===== src/rtl/aes_cbc_ctrl.sv =====
// CBC sequencer for the AES-128 core: forms block = pt ^ (iv | last ct), launches, latches result.
// Request edge N -> core_start N+1 -> done L later -> encryption_done held DONE_HOLD; requests while busy are dropped.
module aes_cbc_ctrl #(
   parameter int TIMEOUT_CYCLES = 64,
   parameter int DONE_HOLD      = 4
) (
   input  logic         clk,
   input  logic         rst,
   input  logic         start_encryption,
   input  logic         new_message,
   input  logic [127:0] plaintext,
   input  logic [127:0] key,
   input  logic [127:0] iv,
   output logic         encryption_done,
   output logic [127:0] ciphertext,
   output logic         busy,
   output logic         chain_err,
   output logic         timeout,
   output logic         core_start,
   output logic [127:0] core_key,
   output logic [127:0] core_block,
   input  logic         core_done,
   input  logic [127:0] core_result
);

   localparam int TW = $clog2(TIMEOUT_CYCLES + 1);
   localparam int HW = $clog2(DONE_HOLD + 1);
   localparam logic [TW-1:0] TO_LIM    = TW'(TIMEOUT_CYCLES);
   localparam logic [HW-1:0] HOLD_LAST = HW'(DONE_HOLD - 1);

   typedef enum logic [1:0] {IDLE, LOAD, RUN, DONE} state_t;

   state_t        state, state_nxt;
   logic [TW-1:0] to_cnt, to_cnt_nxt, to_inc;
   logic [HW-1:0] hold_cnt, hold_cnt_nxt;
   logic [127:0]  chain_reg;
   logic          chain_valid;
   logic          accept, use_iv, to_hit, res_take;

   assign use_iv = new_message | ~chain_valid;
   assign to_inc = to_cnt + TW'(1);

   always_comb begin
      state_nxt       = state;
      to_cnt_nxt      = to_cnt;
      hold_cnt_nxt    = hold_cnt;
      busy            = 1'b1;
      core_start      = 1'b0;
      encryption_done = 1'b0;
      accept          = 1'b0;
      to_hit          = 1'b0;
      res_take        = 1'b0;
      case (state)
         IDLE: begin
            busy = 1'b0;
            if (start_encryption) begin
               accept    = 1'b1;
               state_nxt = LOAD;
            end
         end
         LOAD: begin
            core_start = 1'b1;
            to_cnt_nxt = '0;
            state_nxt  = RUN;
         end
         RUN: begin
            // core_done takes priority over the timeout expiring on the same edge
            if (core_done) begin
               res_take     = 1'b1;
               hold_cnt_nxt = '0;
               state_nxt    = DONE;
            end else if (to_inc == TO_LIM) begin
               to_hit    = 1'b1;
               state_nxt = IDLE;
            end else begin
               to_cnt_nxt = to_inc;
            end
         end
         DONE: begin
            encryption_done = 1'b1;
            if (hold_cnt == HOLD_LAST) state_nxt = IDLE;
            else                       hold_cnt_nxt = hold_cnt + HW'(1);
         end
         default: state_nxt = IDLE;
      endcase
   end

   always_ff @(posedge clk) begin
      if (rst) begin
         state       <= IDLE;
         to_cnt      <= '0;
         hold_cnt    <= '0;
         chain_reg   <= '0;
         chain_valid <= 1'b0;
         ciphertext  <= '0;
         core_key    <= '0;
         core_block  <= '0;
         chain_err   <= 1'b0;
         timeout     <= 1'b0;
      end else begin
         state     <= state_nxt;
         to_cnt    <= to_cnt_nxt;
         hold_cnt  <= hold_cnt_nxt;
         chain_err <= accept & ~new_message & ~chain_valid;
         timeout   <= to_hit;
         if (accept) begin
            core_block <= plaintext ^ (use_iv ? iv : chain_reg);
            core_key   <= key;
         end
         if (res_take) begin
            ciphertext  <= core_result;
            chain_reg   <= core_result;
            chain_valid <= 1'b1;
         end
         // an aborted run leaves no trustworthy chaining value
         if (to_hit) chain_valid <= 1'b0;
      end
   end

endmodule

===== config.mk =====
export PLATFORM = ihp-sg13g2
export DESIGN_NAME = aes_cbc_ctrl
export DESIGN_NICKNAME = d
export VERILOG_FILES = /design/src/rtl/aes_cbc_ctrl.sv
export SDC_FILE = /design/constraint.sdc
export NUM_CORES = 1
export LEC_CHECK = 0
export ABC_AREA = 1
export BUFFER_PORTS_ARGS = -buffer_cell sg13g2_buf_2
export CORE_AREA = 20 20 293 296
export DETAILED_ROUTE_END_ITERATION = 10
export DIE_AREA = 0 0 313 316
export PLACE_DENSITY = 0.89
export REMOVE_ABC_BUFFERS = 1
export SLEW_MARGIN = 15
export SYNTH_ARGS = -nofsm -noshare
export SYNTH_HDL_FRONTEND = slang
export SYNTH_SLANG_ARGS = --single-unit

===== constraint.sdc =====
create_clock -name clk -period 2.28 [get_ports clk]
set_input_delay 0.114 -clock clk [delete_from_list [all_inputs] [get_ports clk]]
set_output_delay 0.114 -clock clk [all_outputs]
set_load 0.03 [all_outputs]

==> results of run 1 <==
[metrics by stage]
step / area [um^2] / util, % / setup TNS (ns)
detailed placement: 46100 / 62.1 / 0
global placement: 46100 / 62.1 / 0
CTS: 54200 / 73.1 / 0
finish: 54300 / 73.2 / 0
global route: 54300 / 73.2 / 0
floorplan: 35700 / - / -1273.15
[final cells by class]
cell class	instances	area share, %
Clock buffer	65	5.07
Inverter	276	2.78
Tie cell	399	5.33
Clock inverter	1	0.0100
Sequential cell	399	36.0
Timing Repair Buffer	1516	29.1
Multi-Input combinational cell	1224	21.7
[power by group]
| group | switching (W) | internal [W] |
|---|---|---|
| Clock | 0.00228 | 0.00384 |
| Sequential | 0.000719 | 0.0110 |
| Combinational | 0.00362 | 0.00189 |
| Total | 0.00662 | 0.0168 |
[worst paths after layout]
path              slack (ns)         endpoint  cells after the start
setup / recovery        0.22     core_key[42]                      9
hold / removal          0.04  core_block[120]                      3
setup reg to reg        0.22     core_key[42]                      9
hold reg to reg         0.29      hold_cnt[2]                      2
[cell usage in the layout (no fill, tap or decap), types with 17 or more instances in the layout]
master           n
buf_2          924
o21ai_1        515
a21oi_1        399
dfrbpq_1       399
tiehi          399
dlygate4sd3_1  332
inv_1          275
buf_1          252
nand2b_1       129
xor2_1         128
buf_16          56
nand2_1         17
[metal layers]
metal | vias up | GRT usage, %
Metal1 | 10400 | -
Metal2 | 12200 | 46.8
Metal3 | 3058 | 28.1
Metal4 | 166 | 5.21
Metal5 | - | 0.117
[kinds of logic (layout without fill, tap and decap cells)]
group,count (synthesis),in the layout,share of synthesized area (%)
AO/OA/AOI/OAI,914,914,23.8
XOR/XNOR,128,128,5.34
buffers and inverters,441,1858,9.89
AND/OR/NAND/NOR,182,182,4.69
other,1,399,0.0209
flip-flops,399,399,56.2
[worst max-delay path, stage by stage (launching register included)]
cell and delay, ns:
dfrbpq_1 0.22, nor2_1 0.12, inv_1 0.07, nor2_2 0.35
buf_8 0.18, buf_1 0.19, buf_1 0.25, buf_1 0.24
o21ai_1 0.14, a21oi_1 0.13
[what timing repair did]
action	4_1_cts	5_1_grt
endpoints found under the setup margin	0	0
endpoints found under the hold margin	327	4
hold buffers	328	4
==> flow_summary.ini, run 1 <==
[routing]
vias_per_cell = 6.66
totalWireLength_um = 159000
postRouteAntennaNets = 0
dr_wl_metal4_um = 26000
drtPass1Iterations = 5
drt_iter0_drc = 3101
drc = 0
wl_metal3_um = 64100
routedWlPerCell_um = 40.9
top_layer = Metal5
wl_metal2_um = 67300
vias = 25800

[clock_network]
cts_max_level = 3
cts_buffers = 59
cts_max_path_buffers = 3
cts_tree = built
cts.sinks = 399
path_clk_slew_ns = 0.03
cts_resized = 0
cts_setup_buffers = 0
clock_latency_ns = 0.36
clk_root_buffer_cell = buf_8

[placed_design]
hpwl_um = 91600
globalplace.congestion = 0.678
post-place-ws_ns = 0.442
dp.cells = 3482
io_buffers = 905

[min_path]
hold_class = in2reg
hp-start = plaintext[120]

[synthesis]
synth_cell_types = 25
synthTopCellsByCount = o21ai_1, a21oi_1, dfrbpq_1
syn_area_per_cell_um2 = 16.8
synth_top_area_share_pct = 56.2
synth_cells = 2065
ys_ff_latch = 399
yosys_warnings = 1
synth_most_common_cell = o21ai_1
synthesis.area_mm2 = 0.0348
yosysSeqAreaShare_pct = 56.2
synthFlopType = dfrbpq_1
synth_top_area_cell = dfrbpq_1
yosys-top-cells-area = dfrbpq_1, o21ai_1, a21oi_1

[sta]
worst_slew_pin_slew_ns = 0.446
drv_slew = 0
fin_crit_ns = 2.06
relSlewSlack_pct = 82.2
skew_ns = 0.0158
fin_crit_sh_pct = 90.3
setup_viol = 0
rsz0062_at_grt = no
timing.hold.ws_ns = 0.0419
hold_violations = 0
worst_slack_ns = 0.221
fmax_mhz = 486
drv_fanout = 0

[final_layout]
multi_input_area_mm2 = 0.0118
final_nets = 4392
layout.cells.non_filler = 3880
fillers = 2500
area_growth_pct = 56.1
diodes = 0
regArea_mm2 = 0.0195
drive_gt1_share_pct = 26.0

[pwr]
powerDensity_mw_per_mm2 = 431
power_w = 0.0234
vdd_drop_max_uv = 10000
cellLeakagePower_nw = 1870

[global_route]
grt_overflow = 0
grt_max_degree = 9
grt_use_total_pct = 19.4
antenna_found_initial = 0
grt_pass1_vias = 23500
grt_pass1_wl_um = 211000

[outcome]
outcome = complete, no violations

[setup_path]
crit_path_start_kind = register
crit_required_ns = 2.49
r2r_start = state[1]
worst_ep_arrival_time_ns = 2.27
crit_path_start = state[1]
critical_path_peak_fanout = 8
worstSetupPathType = reg2reg
critical_path.endpoint_type = register

[die]
initial_core_util_pct = 46.9
die_height_um = 316
io_pins = 906
rows = 72
tap-cell-count = 0
core_mm2 = 0.0742
die_w_um = 313
dieArea_mm2 = 0.0989

[flow_run]
maxCapViolations = 0
No activity file was read; power rests on OpenSTA's default activity.
==> inputs of run 2 (changes only) <==
--- a/config.mk
+++ b/config.mk
@@ -7,10 +7,12 @@
 export LEC_CHECK = 0
 export ABC_AREA = 1
 export BUFFER_PORTS_ARGS = -buffer_cell sg13g2_buf_2
-export CORE_AREA = 20 20 293 296
+export CELL_PAD_IN_SITES_DETAIL_PLACEMENT = 0
+export CELL_PAD_IN_SITES_GLOBAL_PLACEMENT = 2
+export CORE_MARGIN = 20
+export CORE_UTILIZATION = 33
 export DETAILED_ROUTE_END_ITERATION = 10
-export DIE_AREA = 0 0 313 316
-export PLACE_DENSITY = 0.89
+export PLACE_DENSITY = 0.95
 export REMOVE_ABC_BUFFERS = 1
 export SLEW_MARGIN = 15
 export SYNTH_ARGS = -nofsm -noshare
==> run 2 against run 1 <==
Combinational power decreased by 11%. Sequential power is essentially flat. Hold slack improved by 0.00063 ns. Critical path type unchanged. Critical path depth decreased by 1. Global-route usage is 8.5 points lower. Critical endpoint is now core_key[115]. Sequential share of layout area up 0.59 points. Non-clock buffer count decreased by 75. Cell count down 1.9%. Clock skew decreased by 0.0056 ns. Count of clock-buffer cells in the layout unchanged. Power is 2.5% lower.
==> flow_summary.ini, run 2 (synthesized netlist as in run 1, its figures left out) <==
[sta]
relSlewSlack_pct = 85.3
setup_viol = 0
fmax_mhz = 615
drv_fanout = 0
rsz0062_at_grt = no
fin_crit_sh_pct = 71.3
skew_ns = 0.0102
fin_crit_ns = 1.63
hold_violations = 0
worst_slew_pin_slew_ns = 0.368
drv_slew = 0

[pwr]
power_w = 0.0228
cellLeakagePower_nw = 3560
powerDensity_mw_per_mm2 = 427
vdd_drop_max_uv = 8310

[setup_path]
r2r-end = core_key[115]
worst_ep_arrival_time_ns = 1.79
crit_required_ns = 2.44
r2r_cells = 8
crit_path_start = state[1]
rrSetupSlack_ns = 0.65
worstSetupPathType = reg2reg
crit_path_start_kind = register
r2r_start = state[1]
critical_path_peak_fanout = 8
critical_path.endpoint_type = register

[placed_design]
globalplace.congestion = 0.655
placed_cell_area_mm2 = 0.0460
hpwl_um = 96500
io_buffers = 905

[routing]
drt_iter0_drc = 1060
totalWireLength_um = 117000
vias_per_cell = 5.16
drc = 0
postRouteAntennaNets = 0
drtPass1Iterations = 5
vias = 19700
routedWlPerCell_um = 30.7

[final_layout]
area_growth_pct = 53.6
final_nets = 4317
fillers = 5967
design_area_mm2 = 0.0534
final_cell_mix = buf_2, o21ai_1, a21oi_1, dfrbpq_1, tiehi
mostFrequentLayoutCell = buf_2
diodes = 0
final_core_util_pct = 51.3
drive_gt1_share_pct = 26.7

[min_path]
hp-start = key[16]
hold_class = in2reg
worst_hold_path.num_cells = 3
hold_end = core_key[16]

[die]
core_mm2 = 0.104
rows = 85
tap-cell-count = 0
dieArea_mm2 = 0.133
io_pins = 906
die_height_um = 365
initial_core_util_pct = 33.4
die_w_um = 365

[global_route]
antenna_found_initial = 1
grt_overflow = 0
grt_pass1_vias = 20300
grt_pass1_wl_um = 162000
grt_use_total_pct = 10.9
grt_max_degree = 9

[flow_run]
maxCapViolations = 0

[clock_network]
cts_max_level = 3
clock_latency_ns = 0.29
cts_tree = built
clk_root_buffer_cell = buf_16
path_clk_slew_ns = 0.03
cts.sinks = 399
cts_max_path_buffers = 3
cts_hold_buf = 274
cts_resized = 0
cts_setup_buffers = 0
cts_buffers = 59

[outcome]
outcome = complete, no violations
run 2: cell count changes in the layout (fill, tap and decap cells not counted):
cell / change
buf_2: +7
buf_16: +9
dlygate4sd3_1: -58
buf_1: -24
buf_4: +1
buf_8: -10
run 2: layer usage:
layer | global-route usage [%] | vias to the layer above | wire length, um | part of all wire (%)
Metal5 | 0 | - | 85 | 0.073
Metal1 | - | 10200 | - | -
Metal3 | 19.0 | 413 | 56300 | 48
Metal2 | 25.0 | 8991 | 57600 | 49
Metal4 | 0.220 | 11 | 2970 | 2.5
run 2: how the worst max path moves through the flow:
stage | cells past startpoint | to | slack, ns
2_1_floorplan | 4 | core_block[0] | -3.94
6_report | 8 | core_key[115] | 0.65
5_1_grt | 8 | core_key[113] | 0.50
3_3_place_gp | 8 | core_key[90] | 0.68
3_5_place_dp | 8 | core_key[113] | 0.64
4_1_cts | 8 | core_key[113] | 0.64
run 2: critical path, stage by stage, from the launching register on:
cell      delay [ns]
dfrbpq_1        0.21
nor2_1          0.10
inv_1           0.06
nor2_2          0.29
buf_1           0.26
buf_1           0.19
buf_1           0.20
o21ai_1         0.09
a21oi_1         0.08
run 2: stage by stage:
step                      setup slack (ns)  setup TNS (ns)  cells  hold slack [ns]
after global routing                 0.502               0   3805         0.000515
final                                0.654               0   3805           0.0425
after CTS                            0.637               0   3805         0.000146
after floorplan                      -3.94        -1273.15   2298            0.167
after global placement               0.677               0   3465            0.248
after detailed placement             0.640               0   3465            0.260
run 2: final cells by class:
cell class              count  area, um^2  share of cell area, %
clock buffers              65        2950                   5.52
repair buffers           1441       14700                   27.6
flip-flops and latches    399       19500                   36.6
inverters                 276        1510                   2.83
multi-input cells        1224       11800                   22.1
clock inverters             1        5.44                 0.0102
tie cells                 399        2900                   5.42
run 2: power breakdown:
part | switching (W) | total, W | internal, W
logic | 0.00309 | 0.00491 | 0.00182
clock network | 0.00217 | 0.00631 | 0.00414
registers | 0.000545 | 0.0116 | 0.0110
==> inputs of run 3 (changes only) <==
--- a/config.mk
+++ b/config.mk
@@ -10,9 +10,9 @@
 export CELL_PAD_IN_SITES_DETAIL_PLACEMENT = 0
 export CELL_PAD_IN_SITES_GLOBAL_PLACEMENT = 2
 export CORE_MARGIN = 20
-export CORE_UTILIZATION = 33
+export CORE_UTILIZATION = 30
 export DETAILED_ROUTE_END_ITERATION = 10
-export PLACE_DENSITY = 0.95
+export PLACE_DENSITY = 0.91
 export REMOVE_ABC_BUFFERS = 1
 export SLEW_MARGIN = 15
 export SYNTH_ARGS = -nofsm -noshare
==> constraint.sdc (replaced) <==
create_clock -name clk -period 1.6 [get_ports clk]
set_input_delay 0.08 -clock clk [delete_from_list [all_inputs] [get_ports clk]]
set_output_delay 0.08 -clock clk [all_outputs]
set_load 0.03 [all_outputs]
==> run 3 against run 2 <==
Power is 44% higher. Sequential share of layout area fell by 1.3 points. Clock skew is 0.0020 ns lower. Die area grew 8.9%. Worst setup slack worse by 0.50 ns. First-iteration DRC count shrank 8.2%. Sequential power rose by 42%. Count of clock-buffer cells in the layout did not move. Largest power group unchanged.
==> flow_summary.ini, run 3 (synthesized netlist as in run 1, its figures left out) <==
[sta]
drv_slew = 0
hold_violations = 0
worst_slew_pin_slew_ns = 0.275
relSlewSlack_pct = 89.1
fmax_mhz = 691
fin_crit_sh_pct = 90.4
skew_ns = 0.00824
rsz0062_at_grt = no
drv_fanout = 0
setup_viol = 0
fin_crit_ns = 1.45

[pwr]
power_w = 0.0329
clkPwrFrac_pct = 27.5
pwr-share-comb_pct = 22.3
swShare_pct = 25.4
internal-power_w = 0.0245
vdd_drop_max_uv = 8670
p_sw_w = 0.00836
p_seq_share_pct = 50.1
cellLeakagePower_nw = 4130
powerDensity_mw_per_mm2 = 593

[global_route]
grt_use_total_pct = 10.4
grt_pass1_wl_um = 168000
grt_pass1_vias = 20800
antenna_found_initial = 0
grt_max_degree = 9
grt_overflow = 0

[final_layout]
final_nets = 4431
drive_gt1_share_pct = 26.8
mostFrequentLayoutCell = buf_2
design_area_mm2 = 0.0554
diodes = 0
final_core_util_pct = 48.4
final_cell_mix = buf_2, o21ai_1, a21oi_1, dfrbpq_1, tiehi
area_growth_pct = 59.3
fillers = 6577

[placed_design]
io_buffers = 905
placed_cell_area_mm2 = 0.0465
hpwl_um = 99100
globalplace.congestion = 0.652

[routing]
postRouteAntennaNets = 0
routedWlPerCell_um = 31.2
vias_per_cell = 5.10
totalWireLength_um = 122000
drtPass1Iterations = 4
drt_iter0_drc = 973
vias = 20000
drc = 0

[setup_path]
crit_path_start_kind = input pin
crit_chain = dlygate4sd3_1 > buf_2 > nand2b_1 > buf_8 > buf_2 > buf_1 > o21ai_1 > xor2_1 > a21oi_1
worstSetupPathType = in2reg
critPathMaxStageDelay_ns = 0.38
critical_path_peak_fanout = 7
crit_top_cell = buf_2
worst_ep_arrival_time_ns = 1.61
crit_required_ns = 1.77
cp_slowest_cell = dlygate4sd3_1
critical_path.endpoint_type = register

[die]
tap-cell-count = 0
die_height_um = 380
io_pins = 906
rows = 89
initial_core_util_pct = 30.4
core_mm2 = 0.114
die_w_um = 380
dieArea_mm2 = 0.145

[outcome]
outcome = complete, no violations

[clock_network]
cts_resized = 0
cts_max_level = 3
cts.sinks = 399
path_clk_slew_ns = 0.03
cts_tree = built
cts_buffers = 59
cts_max_path_buffers = 3
clk_root_buffer_cell = buf_16
clock_latency_ns = 0.29

[min_path]
hold_class = in2reg

[flow_run]
maxCapViolations = 0
-- run 3: changes by cell type in the layout (fill, tap and decap cells not counted) --
cell	previous run	this run
buf_2	931	948
buf_8	5	17
buf_1	228	218
buf_4	3	6
dlygate4sd3_1	274	364
buf_16	65	67
-- run 3: critical path, delay by kind of cell --
family                 cells  cell delay (ns)
buffers and inverters      5             0.86
AO/OA/AOI/OAI              2             0.31
AND/OR/NAND/NOR            1             0.20
XOR/XNOR                   1             0.16
-- run 3: cell type report --
type / instances / area (um^2) / area share [%]
tie cells: 399 / 2900 / 5.23
inverters: 276 / 1510 / 2.73
flip-flops and latches: 399 / 19500 / 35.3
repair buffers: 1555 / 16700 / 30.2
multi-input cells: 1224 / 11800 / 21.3
clock inverters: 1 / 5.44 / 0.00983
clock buffers: 65 / 2950 / 5.32
-- run 3: power groups by stage --
stage          Clock, W  Combinational (W)  Sequential (W)
2_1_floorplan         0            0.00242          0.0171
3_3_place_gp          0            0.00665          0.0165
3_5_place_dp          0            0.00668          0.0166
4_1_cts         0.00913            0.00728          0.0165
5_1_grt         0.00948            0.00789          0.0166
6_report        0.00905            0.00734          0.0165
-- run 3: what timing repair did --
action | 4_1_cts | 5_1_grt
hold endpoints to repair | 361 | 2
setup buffers | 0 | 0
hold buffers | 362 | 2
-- run 3: worst paths after layout --
check                           slack (ns)              to  cells past startpoint          start
worst min-delay path                  0.05  core_block[45]                      3  plaintext[45]
worst max-delay path                  0.15  core_block[77]                      9    new_message
worst max register to register        0.23  core_block[77]                      7    chain_valid
worst min register to register        0.28     hold_cnt[2]                      2    hold_cnt[2]
-- run 3: metrics by stage --
step	setup TNS, ns	setup slack (ns)	hold WS, ns	instances
final	0	0.153	0.0503	3919
after CTS	0	0.150	0.000207	3917
after global placement	0	0.188	0.213	3489
after floorplan	-1536.51	-4.62	0.133	2298
after global routing	0	0.0276	0.00151	3919
after detailed placement	0	0.180	0.217	3489
-- run 3: routing by layer --
layer	up-vias	wire length, um	part of all wire [%]	track usage [%]
Metal1	10500	-	-	-
Metal2	9114	59800	49	23.6
Metal3	414	59400	49	18.4
Metal4	6	2730	2.2	0.146
Metal5	-	132	0.11	0.0401
